### src/rtl/jk_pkg.sv
// Shared JK-cell definitions: the per-cell command encoding and the helper
// that turns a (current bit, next bit) pair into a J/K drive.
package jk_pkg;

    typedef enum logic [1:0] {
        JK_HOLD   = 2'b00,
        JK_RESET  = 2'b01,
        JK_SET    = 2'b10,
        JK_TOGGLE = 2'b11
    } jk_cmd_t;

    // Counting uses toggle form (J=K=T); wrap and load force the bit with set/reset form.
    function automatic jk_cmd_t jk_cmd(input logic cur, input logic nxt, input logic set_reset_form);
        if (set_reset_form)
            return nxt ? JK_SET : JK_RESET;
        else
            return (cur != nxt) ? JK_TOGGLE : JK_HOLD;
    endfunction

endpackage

### src/rtl/jk_ff.sv
// Single-bit edge-triggered JK flip-flop with asynchronous active-low reset.
module jk_ff
    import jk_pkg::*;
(
    input  logic clk,
    input  logic rst,
    input  logic j,
    input  logic k,
    output logic q
);

    always_ff @(posedge clk or negedge rst) begin
        if (!rst) begin
            q <= 1'b0;
        end else begin
            case (jk_cmd_t'({j, k}))
                JK_HOLD:   q <= q;
                JK_RESET:  q <= 1'b0;
                JK_SET:    q <= 1'b1;
                JK_TOGGLE: q <= ~q;
                default:   q <= q;
            endcase
        end
    end

endmodule

### src/rtl/jk_mod_counter.sv
// Modulo-N up/down counter stored in a bank of JK cells, with load and terminal count.
// Optional macro JK_MOD_COUNTER_SAT_EN: saturate at the limits instead of wrapping.
module jk_mod_counter
    import jk_pkg::*;
#(
    parameter int WIDTH   = 4,
    parameter int MODULUS = 10
) (
    input  logic             clk,
    input  logic             rst,
    input  logic             en,
    input  logic             up,
    input  logic             load,
    input  logic [WIDTH-1:0] d,
    output logic [WIDTH-1:0] q,
    output logic             tc
);

    if (WIDTH < 2 || WIDTH > 16) begin : g_bad_width
        $error("jk_mod_counter: WIDTH must be in 2..16");
    end
    if (MODULUS < 2 || MODULUS > (1 << WIDTH)) begin : g_bad_modulus
        $error("jk_mod_counter: MODULUS must be in 2..2**WIDTH");
    end

    // One extra bit so MODULUS == 2**WIDTH is representable in range comparisons.
    localparam logic [WIDTH:0]   MOD_EXT = (WIDTH + 1)'(MODULUS);
    localparam logic [WIDTH-1:0] MAX_Q   = WIDTH'(MODULUS - 1);
    localparam logic [WIDTH-1:0] ZERO_Q  = '0;

    logic [WIDTH-1:0] next_q;
    logic [WIDTH-1:0] j_bus;
    logic [WIDTH-1:0] k_bus;
    logic             set_reset;
    logic             at_max;
    logic             at_zero;
    logic             out_of_range;

    assign at_max       = (q == MAX_Q);
    assign at_zero      = (q == ZERO_Q);
    assign out_of_range = ({1'b0, q} >= MOD_EXT);
    assign tc           = en & ~load & ((up & at_max) | (~up & at_zero));

    always_comb begin
        next_q    = q;
        set_reset = 1'b0;
        if (load) begin
            set_reset = 1'b1;
            next_q    = ({1'b0, d} >= MOD_EXT) ? MAX_Q : d;
        end else if (en) begin
            if (out_of_range) begin
                set_reset = 1'b1;
                next_q    = ZERO_Q;
            end else if (up) begin
                if (at_max) begin
`ifdef JK_MOD_COUNTER_SAT_EN
                    next_q    = MAX_Q;
`else
                    set_reset = 1'b1;
                    next_q    = ZERO_Q;
`endif
                end else begin
                    next_q = q + 1'b1;
                end
            end else begin
                if (at_zero) begin
`ifdef JK_MOD_COUNTER_SAT_EN
                    next_q    = ZERO_Q;
`else
                    set_reset = 1'b1;
                    next_q    = MAX_Q;
`endif
                end else begin
                    next_q = q - 1'b1;
                end
            end
        end
    end

    // A saturated limit leaves next_q == q in toggle form, so every cell sees J=K=0.
    always_comb begin
        j_bus = '0;
        k_bus = '0;
        for (int i = 0; i < WIDTH; i++) begin
            {j_bus[i], k_bus[i]} = jk_cmd(q[i], next_q[i], set_reset);
        end
    end

    for (genvar i = 0; i < WIDTH; i++) begin : g_cell
        jk_ff u_jk_ff (
            .clk (clk),
            .rst (rst),
            .j   (j_bus[i]),
            .k   (k_bus[i]),
            .q   (q[i])
        );
    end

endmodule

### config.mk
export PLATFORM = asap7
export DESIGN_NAME = jk_mod_counter
export DESIGN_NICKNAME = d
export VERILOG_FILES = /design/src/rtl/jk_pkg.sv /design/src/rtl/jk_ff.sv /design/src/rtl/jk_mod_counter.sv
export SDC_FILE = /design/constraint.sdc
export NUM_CORES = 1
export LEC_CHECK = 0
export BUFFER_PORTS_ARGS = -buffer_cell BUFx2_ASAP7_75t_R
export CORE_AREA = 1 1 5.1 5.3
export CORNER = WC
export CTS_BUF_LIST = BUFx8_ASAP7_75t_R BUFx16f_ASAP7_75t_R
export DETAILED_ROUTE_END_ITERATION = 8
export DIE_AREA = 0 0 6.1 6.3
export PLACE_DENSITY_LB_ADDON = 0.3
export SLEW_MARGIN = 20
export SYNTH_ARGS = -nofsm -noshare
export SYNTH_HDL_FRONTEND = slang
export SYNTH_SLANG_ARGS = --single-unit
### constraint.sdc
# times in ps, capacitances in fF
create_clock -name clk -period 390 [get_ports clk]
set_input_delay 19.5 -clock clk [delete_from_list [all_inputs] [get_ports clk]]
set_output_delay 19.5 -clock clk [all_outputs]
set_load 0.5 [all_outputs]
==> results of run 1 <==
## layout by cell type, fill, tap and decap left out, drive strengths merged
master / Yosys / layout
BUF: 6 / 23
AO21: 7 / 7
INV: 7 / 7
OR3: 6 / 6
NAND2: 4 / 4
AND3: 4 / 4
DFFASRHQN: 4 / 4
TIEHI: 1 / 4
OA21: 3 / 3
AND4: 3 / 3
AND2: 2 / 2
NOR2: 2 / 2
OR4: 2 / 2
OA31: 2 / 2
OAI21: 2 / 2
XNOR2: 1 / 1
XOR2: 1 / 1
AO221: 1 / 1
AOI21: 1 / 1
## worst max-delay path, delay by kind of cell (launching register included)
family                 cells  cell delay, ps
and+or+nand+nor            3             123
buffers and inverters      2              67
DFF                        1             111
## path summary, 6_finish.rpt
check                                                     start                              end  slack, ps  depth (start not counted)
worst max-delay path            g_cell[0].u_jk_ff.q$_DFFE_PN0N_                               tc         12                          5
worst min-delay path                                        rst  g_cell[2].u_jk_ff.q$_DFFE_PN0N_        0.5                          3
worst max register to register  g_cell[0].u_jk_ff.q$_DFFE_PN0N_  g_cell[1].u_jk_ff.q$_DFFE_PN0N_         44                          5
worst min register to register  g_cell[0].u_jk_ff.q$_DFFE_PN0N_  g_cell[2].u_jk_ff.q$_DFFE_PN0N_        165                          3
max in group asynchronous                                   rst  g_cell[3].u_jk_ff.q$_DFFE_PN0N_        376                          3
min in group clk                                           d[1]  g_cell[1].u_jk_ff.q$_DFFE_PN0N_         27                          3
## logic make-up after synthesis
family | count (synthesis) | share of synthesized area
other cells | 1 | 0.006369
compound gates | 16 | 0.2739
simple gates | 23 | 0.3057
buf+inv | 13 | 0.1423
xor+xnor | 2 | 0.05096
flops | 4 | 0.2208
## layer usage
| metal | GRT usage | up-vias |
|---|---|---|
| M3 | 0.09032 | 41 |
| M4 | 0.02294 | 10 |
| M5 | 0.02720 | 0 |
| M2 | 0.09784 | 319 |
| M7 | 0 | - |
| M1 | - | 235 |
| M6 | 0 | 0 |
## per-stage QoR
stage               cells  total power, W
finish                109      0.00005509
global placement      100      0.00002920
detailed placement    100      0.00002913
CTS                   107      0.00005466
floorplan              62      0.00002676
global route          109      0.00005728
## area by class of cell
cell class                      instances  area (sq um)
Clock buffer                            3        0.5249
Fill cell                             105         7.130
Inverter                                7        0.3937
Multi-Input combinational cell         41         4.330
Sequential cell                         4         1.516
Tap cell                               30        0.8748
Tie cell                                4        0.1750
Timing Repair Buffer                   20         1.458
## power by group through the flow
stage | combinational [W] | sequential [W] | clock (W)
2_1_floorplan | 0.0000162 | 0.0000105 | 0
3_3_place_gp | 0.0000173 | 0.0000119 | 0
3_5_place_dp | 0.0000172 | 0.0000119 | 0
4_1_cts | 0.0000187 | 0.0000114 | 0.0000246
5_1_grt | 0.0000203 | 0.0000114 | 0.0000256
6_report | 0.0000193 | 0.0000113 | 0.0000245
## cells in the mapped netlist, drive strengths merged
cell type  count  area, sq um
OAI21          2       0.2333
AO21           7       0.6269
TIEHI          1      0.04374
XOR2           1       0.1750
DFFASRHQN      4        1.516
AND3           4       0.3499
BUF            6       0.5832
AOI21          1       0.1166
AND4           3       0.3208
AO221          1       0.1604
XNOR2          1       0.1750
INV            7       0.3937
OR3            6       0.5249
OA31           2       0.4374
NOR2           2       0.1750
AND2           2       0.1750
OA21           3       0.3062
NAND2          4       0.3499
OR4            2       0.2041
## what timing repair did
| item | in CTS | in global routing |
|---|---|---|
| endpoints found under the setup margin | 1 | 1 |
| setup buffers | 2 | 2 |
| hold endpoints to repair | 4 | 0 |
| hold buffers | 2 | 0 |
==> out/results.tsv, run 1 <==
stage	metric	value	unit
synthesis	Mapped Area	6.867	sq um
placed_design	port bufs	13	
global_route	first-pass GRT wire length	233	microns
detailed_routing	wire length on M3	70	microns
pwr	P_sw	0.00001557	W
floorplanning	Initial Util	0.4187	
synthesis	post-synth cell types	24	
critical_path	slowest cell delay on critical path	111	ps
pwr	Comb pwr share	0.351	
critical_path	Setup CP Type	reg -> out	
detailed_routing	initial drt markers	1	
finish	Util after Layout	0.5653	
sta	RSZ-0062 raised after global routing	no	
sta	Slew HR	0.6726	
detailed_routing	first drt pass iteration count	2	
sta	worst-margin pin slew	104.8	ps
sta	Tmin final	377.7	ps
detailed_routing	WL M4	16	microns
pwr	switching fraction of total power	0.2827	
finish	ANT cells	0	
critical_path	startpoint types	register	
sta	clk_skew	0.7970	ps
global_route	Total GRT Usage	0.04833	
sta	Final Hold Vio Count	0	
finish	finished layout cell area	9.273	sq um
status	outcome	finished, final reports clean	
placed_design	hpwl dp	104.8	microns
finish	layout cell share with drive strength beyond 1	0.4684	
detailed_routing	vias per cell	5.550	
detailed_routing	total number of vias	605	
detailed_routing	Detail Route Antenna Nets	0	
detailed_routing	drt drc	0	
pwr	clock share of power	0.444	
floorplanning	site row count	15	
pwr	VDD IR-drop max	1.938	mV
placed_design	Placer Congestion	0.4705	
sta	Final Worst Setup Slack	12.35	ps
placed_design	dpl cell area	8.311	sq um
global_route	vias in the first global route	568	
synthesis	syn avg cell area	0.1164	sq um
pwr	Leak Pwr	92.83	nW
critical_path	CP max-delay cell	DFFASRHQNx1	
sta	Hold Slack	0.5495	ps
placed_design	Place WS	56.58	ps
cts	Max clock buf depth	2	
cts	cts bufs inserted	3	
floorplanning	Die Ht	6.300	microns
global_route	pin count of the biggest net entering global routing	9	
critical_path	Worst Path Max Fanout	7	
critical_path	WP data arrival	358	ps
pwr	Reg power frac	0.205	
cts	H-tree depth	1	
floorplanning	DIE WIDTH	6.100	microns
detailed_routing	Routed WL per cell	1.321	microns
detailed_routing	routed wire length	144	microns
sta	final period utilization	0.9683	
critical_path	worst path required time	371	ps
synthesis	post-synthesis sequential area ratio	0.2208	
finish	biggest regs	g_cell.u_jk_ff.q: 4 flops	
floorplanning	I/O Pins	14	
sta	final setup vio count	0	
floorplanning	core area	16.40	sq um
finish	Area Overhead vs Synth	35.04	%
sta	Fmax	2648	MHz
pwr	pwr dens	5941	mW/mm^2
synthesis	#FFs+latches synth	4	
cts	cts repair resizes	0	
finish	Largest Register	g_cell.u_jk_ff.q	
critical_path	Crit. End Element	output pin	
min_path	worst hold path type	in -> async	
cts	clock sink total	4	
finish	max reg flops	4	
critical_path	crit path cell chain	INVx2 > OR3x1 > NAND2x1 > AND4x2 > BUFx2	
sta	Slew Limit Fails	0	
cts	CTS tree	done	
synthesis	Synth warnings	1	
cts	clock transition at the registers of the reported paths	13	ps
finish	layout net count	90	
cts	Root Buffer Master	BUFx8	
detailed_routing	wire length on M2	49	microns
cts	worst-skew pair later-pin latency	57	ps
pwr	Pint	0.00003942	W
run	total of max-cap violations	0	
sta	Setup TNS	0	ps
synthesis	Synth Instances	59	
detailed_routing	highest metal used	M5	
floorplanning	Die Area	38.43	sq um
global_route	GRT overflow	0	
No activity file was read; power rests on OpenSTA's default activity.
==> run 2, diff against run 1 <==
ABC_AREA = 1   (was default)
CORE_AREA = default   (was 1 1 5.1 5.3)
CORE_MARGIN = 1   (was default)
CORE_UTILIZATION = 47   (was default)
DIE_AREA = default   (was 0 0 6.1 6.3)
==> out/results.tsv, run 2 <==
stage	metric	value	unit	change
critical_path	WP data arrival	357	ps	was 358 ps
cts	clock sink total	4		unchanged
sta	final setup vio count	0		unchanged
pwr	Leak Pwr	109.1	nW	was 92.83 nW
finish	layout net count	102		was 90
critical_path	Setup CP Type	reg -> out		unchanged
critical_path	Worst R2R Setup Slack	66	ps	was 44 ps
global_route	vias in the first global route	583		was 568
synthesis	ys async rst share	1.000		unchanged
synthesis	share of the synthesized area in the top cell type	0.1760		was 0.2208
pwr	Reg power frac	0.165		was 0.205
synthesis	#FFs+latches synth	4		unchanged
finish	ANT cells	0		unchanged
sta	worst-margin pin slew	104.3	ps	was 104.8 ps
sta	Fmax	2657	MHz	was 2648 MHz
sta	Setup TNS	0	ps	unchanged
status	outcome	finished, final reports clean		unchanged
critical_path	Reg2Reg Depth	8		was 5
finish	max reg flops	4		unchanged
synthesis	synth top area cells	DFFASRHQNx1 (18%), OAI21x1 (12%), AOI21x1 (11%)		was DFFASRHQNx1 (22%), AO21x1 (7.6%), OR3x1 (7.6%)
critical_path	Critical path origin	g_cell[3].u_jk_ff.q$_DFFE_PN0N_		was g_cell[0].u_jk_ff.q$_DFFE_PN0N_
synthesis	Top FF cell, synth	DFFASRHQNx1		unchanged
detailed_routing	initial drt markers	13		was 1
finish	biggest regs	g_cell.u_jk_ff.q: 4 flops		unchanged
sta	Final Hold Vio Count	0		unchanged
pwr	Comb pwr share	0.441		was 0.351
floorplanning	core area	17.06	sq um	was 16.40 sq um
pwr	P_sw	0.00002074	W	was 0.00001557 W
critical_path	worst path required time	371	ps	about the same
detailed_routing	vias per cell	4.934		was 5.550
cts	cts repair resizes	0		unchanged
detailed_routing	routed wire length	131	microns	was 144 microns
pwr	VDD IR-drop max	2.461	mV	was 1.938 mV
synthesis	count leader, synth	INVx1		
placed_design	placed cell count	114		was 100
finish	Cell Count, Final, Fillers Out	121		was 109
detailed_routing	drt drc	0		unchanged
sta	clk_skew	0.8574	ps	was 0.7970 ps
critical_path	startpoint types	register		unchanged
cts	CTS tree	done		unchanged
synthesis	post-synthesis sequential area ratio	0.1760		was 0.2208
synthesis	Synth Instances	72		was 59
floorplanning	Die Area	39.45	sq um	was 38.43 sq um
global_route	GRT overflow	0		unchanged
placed_design	Placer Congestion	0.5214		was 0.4705
sta	RSZ-0062 raised after global routing	no		unchanged
finish	commonest non-fill, non-tap cell in the layout	BUFx2		unchanged
sta	Tmin final	376.3	ps	was 377.7 ps
finish	layout cell share with drive strength beyond 1	0.4505		was 0.4684
floorplanning	I/O Pins	14		unchanged
run	total of max-cap violations	0		unchanged
detailed_routing	Routed WL per cell	1.083	microns	was 1.321 microns
pwr	Pint	0.00004090	W	was 0.00003942 W
cts	clock transition at the registers of the reported paths	13	ps	about the same
critical_path	worst reg2reg startpoint	g_cell[1].u_jk_ff.q$_DFFE_PN0N_		was g_cell[0].u_jk_ff.q$_DFFE_PN0N_
cts	H-tree depth	1		unchanged
pwr	switching fraction of total power	0.3359		was 0.2827
critical_path	Worst R2R End	g_cell[3].u_jk_ff.q$_DFFE_PN0N_		was g_cell[1].u_jk_ff.q$_DFFE_PN0N_
detailed_routing	first drt pass iteration count	2		unchanged
finish	commonest cells after routing, fill and taps aside	BUFx2 (16), INVx1 (11), OAI21x1 (9)		was BUFx2 (20), OR3x1 (6), AO21x1 (6)
floorplanning	DIE WIDTH	6.281	microns	was 6.100 microns
finish	Area Overhead vs Synth	25.55	%	was 35.04%
global_route	first-pass GRT wire length	236	microns	was 233 microns
placed_design	port bufs	13		unchanged
synthesis	synth cell count leaders	INVx1 (11), OAI21x1 (9), AOI21x1 (8)		was AO21x1 (6), OR3x1 (6)
synthesis	post-synth cell types	26		was 24
sta	Hold Slack	0.9501	ps	was 0.5495 ps
synthesis	Mapped Area	8.617	sq um	was 6.867 sq um
global_route	Total GRT Usage	0.04501		was 0.04833
cts	Root Buffer Master	BUFx8		unchanged
finish	Largest Register	g_cell.u_jk_ff.q		unchanged
cts	worst-skew pair later-pin latency	57	ps	about the same
pwr	pwr dens	5708	mW/mm^2	was 5941 mW/mm^2
detailed_routing	total number of vias	597		was 605
synthesis	Synth warnings	1		unchanged
cts	Max clock buf depth	2		unchanged
pwr	clock share of power	0.394		was 0.444
global_route	pin count of the biggest net entering global routing	10		was 9
sta	Slew Limit Fails	0		unchanged
critical_path	Worst Path Max Fanout	6		was 7
min_path	worst hold path type	in -> async		unchanged
floorplanning	Die Ht	6.281	microns	was 6.300 microns
sta	final period utilization	0.9649		was 0.9683
floorplanning	site row count	15		unchanged
synthesis	syn avg cell area	0.1197	sq um	was 0.1164 sq um
detailed_routing	Detail Route Antenna Nets	0		unchanged
sta	Slew HR	0.6739		was 0.6726
critical_path	Crit. End Element	output pin		unchanged
synthesis	Synth area leader	DFFASRHQNx1		unchanged
placed_design	hpwl dp	117	microns	was 104.8 microns
floorplanning	Initial Util	0.5051		was 0.4187
cts	cts bufs inserted	3		unchanged
-- run 2: power by group through the flow --
stage,logic [W],registers [W],clock network [W]
floorplan,0.0000245,0.0000104,0
global placement,0.0000249,0.0000109,0
detailed placement,0.0000250,0.0000109,0
CTS,0.0000253,0.0000108,0.0000245
global route,0.0000288,0.0000102,0.0000249
finish,0.0000273,0.0000102,0.0000243
-- run 2: cell type report --
| cell class | count | area (sq um) |
|---|---|---|
| clock buffers | 3 | 0.5249 |
| fillers | 106 | 6.240 |
| inverters | 16 | 0.8894 |
| multi-input cells | 44 | 5.205 |
| flip-flops and latches | 4 | 1.516 |
| well taps | 30 | 0.8748 |
| tie cells | 4 | 0.1750 |
| repair buffers | 20 | 1.633 |
-- run 2: cell families (layout without fill, tap and decap cells) --
logic type / after synthesis / in the layout / share of synthesized area
and+or+nand+nor: 20 / 20 / 0.2860
other: 1 / 4 / 0.005076
AOI/OAI and AO/OA: 24 / 24 / 0.3181
buffers and inverters: 23 / 39 / 0.2149
DFF: 4 / 4 / 0.1760
-- run 2: worst max-delay path by stage --
stage,endpoint,slack [ps],depth (start not counted)
after floorplan,g_cell[3].u_jk_ff.q$_DFFE_PN0N_,96,5
after global placement,g_cell[3].u_jk_ff.q$_DFFE_PN0N_,61,6
after detailed placement,g_cell[3].u_jk_ff.q$_DFFE_PN0N_,57,6
after CTS,tc,2,6
after global routing,tc,6,5
final,tc,14,5
-- run 2: critical path, stage by stage, from the launching register on --
cell and delay [ps]:
DFFASRHQNx1 127, INVx4 40, NAND2x2 18, OAI21x1 30, AND4x2 56, BUFx2 27
-- run 2: per-layer routing --
layer | routed length, microns | global-route usage | part of all wire | up-vias
M1 | - | - | - | 258
M2 | 49 | 0.09888 | 0.37 | 308
M3 | 65 | 0.08195 | 0.50 | 27
M4 | 12 | 0.01959 | 0.092 | 4
M5 | 4 | 0.02107 | 0.031 | 0
M6 | 0 | 0 | 0 | 0
M7 | 0 | 0 | 0 | -
-- run 2: what timing repair did --
| action | in CTS | in global routing |
|---|---|---|
| endpoints found under the hold margin | 4 | 0 |
| setup endpoints to repair | 0 | 1 |
| hold buffers | 2 | 0 |
| setup buffers | 0 | 2 |
-- run 2: metrics by stage --
step	power [W]	util	worst slack, ps	instance area (sq um)
after floorplan	0.00003488	-	95.97	8.748
after global placement	0.00003584	0.5778	60.88	9.856
after detailed placement	0.00003596	0.5778	56.80	9.856
after CTS	0.00006070	0.6171	2.426	10.53
after global routing	0.00006392	0.6342	5.546	10.82
final	0.00006175	0.6342	13.69	10.82
==> run 3, diff against run 2 <==
HOLD_SLACK_MARGIN = 2.0   (was default)
==> out/results.tsv, run 3 (synthesis gave the netlist of run 2 again) <==
stage	metric	value	unit	change
floorplanning	Initial Util	0.5051		unchanged
pwr	pwr dens	5682	mW/mm^2	was 5708 mW/mm^2
floorplanning	Die Ht	6.281	microns	unchanged
cts	cts bufs inserted	3		unchanged
finish	Largest Register	g_cell.u_jk_ff.q		unchanged
cts	clock transition at the registers of the reported paths	13	ps	about the same
global_route	GRT overflow	0		unchanged
sta	final setup vio count	0		unchanged
finish	Util after Layout	0.6385		was 0.6342
critical_path	WP data arrival	357	ps	about the same
placed_design	port bufs	13		unchanged
detailed_routing	WL M4	12	microns	unchanged
run	total of max-cap violations	0		unchanged
status	outcome	finished, final reports clean		unchanged
finish	Multi-input gate area	5.205	sq um	unchanged
cts	Root Buffer Master	BUFx8		unchanged
detailed_routing	routed wire length	132	microns	was 131 microns
detailed_routing	wire length on M3	66	microns	was 65 microns
sta	Slew Limit Fails	0		unchanged
global_route	pin count of the biggest net entering global routing	10		unchanged
finish	commonest cells after routing, fill and taps aside	BUFx2 (17), INVx1 (11), OAI21x1 (9)		was BUFx2 (16), INVx1 (11), OAI21x1 (9)
critical_path	slowest cell delay on critical path	127	ps	about the same
critical_path	startpoint types	register		unchanged
sta	final period utilization	0.9649		about the same
sta	Setup TNS	0	ps	unchanged
cts	clock sink total	4		unchanged
detailed_routing	vias per cell	4.918		was 4.934
critical_path	crit path cell chain	INVx4 > NAND2x2 > OAI21x1 > AND4x2 > BUFx2		unchanged
finish	layout net count	103		was 102
critical_path	WP depth	5		unchanged
detailed_routing	initial drt markers	13		unchanged
critical_path	CP max-delay cell	DFFASRHQNx1		unchanged
detailed_routing	total number of vias	600		was 597
cts	Max clock buf depth	2		unchanged
pwr	VDD IR-drop max	2.464	mV	was 2.461 mV
critical_path	critical path's top delay family	flip-flops		unchanged
global_route	vias in the first global route	586		was 583
finish	max reg flops	4		unchanged
floorplanning	Die Area	39.45	sq um	unchanged
placed_design	Placer Congestion	0.5214		unchanged
floorplanning	DIE WIDTH	6.281	microns	unchanged
sta	Fmax	2657	MHz	about the same
cts	worst-skew pair later-pin latency	57	ps	about the same
finish	Cell Count, Final, Fillers Out	122		was 121
min_path	worst hold path type	in -> reg		was in -> async
detailed_routing	Detail Route Antenna Nets	0		unchanged
sta	worst-margin pin slew	104.3	ps	about the same
detailed_routing	Routed WL per cell	1.082	microns	was 1.083 microns
finish	commonest non-fill, non-tap cell in the layout	BUFx2		unchanged
detailed_routing	first drt pass iteration count	2		unchanged
sta	Final Hold Vio Count	0		unchanged
cts	CTS tree	done		unchanged
global_route	first-pass GRT wire length	237	microns	was 236 microns
pwr	Leak Pwr	110.0	nW	was 109.1 nW
critical_path	Setup CP Type	reg -> out		unchanged
sta	Tmin final	376.3	ps	about the same
min_path	worst hold stages	3		
critical_path	Reg2Reg Depth	8		unchanged
critical_path	Buf/Inv on CP	2		unchanged
placed_design	hpwl dp	117	microns	unchanged
global_route	Total GRT Usage	0.04519		was 0.04501
placed_design	placed cell count	114		unchanged
finish	layout cell share with drive strength beyond 1	0.4565		was 0.4505
cts	H-tree depth	1		unchanged
floorplanning	core area	17.06	sq um	unchanged
finish	Area Overhead vs Synth	26.39	%	was 25.55%
critical_path	Crit. End Element	output pin		unchanged
finish	biggest regs	g_cell.u_jk_ff.q: 4 flops		unchanged
detailed_routing	drt drc	0		unchanged
critical_path	worst path required time	371	ps	about the same
critical_path	Worst Path Max Fanout	6		unchanged
sta	RSZ-0062 raised after global routing	no		unchanged
floorplanning	site row count	15		unchanged
finish	ANT cells	0		unchanged
cts	cts repair resizes	0		unchanged
detailed_routing	wire length on M2	48	microns	was 49 microns
finish	FILL cells	107		was 106
sta	clk_skew	0.8658	ps	was 0.8574 ps
finish	register area	1.516	sq um	unchanged
sta	Slew HR	0.6739		unchanged
floorplanning	I/O Pins	14		unchanged
run 3: cell types whose count changed in the layout (fill, tap and decap cells not counted), sizes merged:
cell | before | now
BUF | 23 | 24
run 3: final timing paths:
path	startpoint	to	slack, ps
worst max-delay path	g_cell[3].u_jk_ff.q$_DFFE_PN0N_	tc	14
worst min-delay path	en	g_cell[2].u_jk_ff.q$_DFFE_PN0N_	15
worst max register to register	g_cell[1].u_jk_ff.q$_DFFE_PN0N_	g_cell[3].u_jk_ff.q$_DFFE_PN0N_	67
worst min register to register	g_cell[0].u_jk_ff.q$_DFFE_PN0N_	g_cell[0].u_jk_ff.q$_DFFE_PN0N_	149
max in group asynchronous	rst	g_cell[2].u_jk_ff.q$_DFFE_PN0N_	352
min in group asynchronous	rst	g_cell[1].u_jk_ff.q$_DFFE_PN0N_	23
run 3: repair_timing:
item,in CTS,in global routing
hold buffers,3,0
endpoints found under the setup margin,0,1
setup buffers,0,2
hold endpoints to repair,4,0
run 3: tightest hold or removal path, stage by stage:
cell     delay, ps
BUFx2           26
OA21x2          33
AOI21x1         13
run 3: stage by stage:
| step | hold slack, ps | area (sq um) | power (W) | worst slack (ps) |
|---|---|---|---|---|
| 6_report | 14.91 | 10.89 | 0.00006189 | 13.68 |
| 5_1_grt | 16.93 | 10.89 | 0.00006405 | 5.546 |
| 4_1_cts | 14.83 | 10.60 | 0.00006082 | 2.426 |
| 3_5_place_dp | 15.50 | 9.856 | 0.00003596 | 56.80 |
| 3_3_place_gp | 15.45 | 9.856 | 0.00003584 | 60.88 |
| 2_1_floorplan | -8.748 | 8.748 | 0.00003488 | 95.97 |
run 3: where the power goes:
group          internal, W  switching [W]
logic            0.0000118      0.0000155
registers       0.00000898     0.00000120
clock network    0.0000203     0.00000405
run 3: area by class of cell:
class / instances / share of cell area
tie cells: 4 / 0.01606
multi-input cells: 44 / 0.4779
repair buffers: 21 / 0.1566
clock buffers: 3 / 0.04819
inverters: 16 / 0.08166
well taps: 30 / 0.08032
flip-flops and latches: 4 / 0.1392
run 3: routing by layer:
| metal | global-route usage | vias up | share of wire |
|---|---|---|---|
| M1 | - | 260 | - |
| M7 | 0 | - | 0 |
| M5 | 0.02107 | 0 | 0.030 |
| M2 | 0.09981 | 309 | 0.36 |
| M3 | 0.08195 | 27 | 0.50 |
| M6 | 0 | 0 | 0 |
| M4 | 0.01959 | 4 | 0.091 |
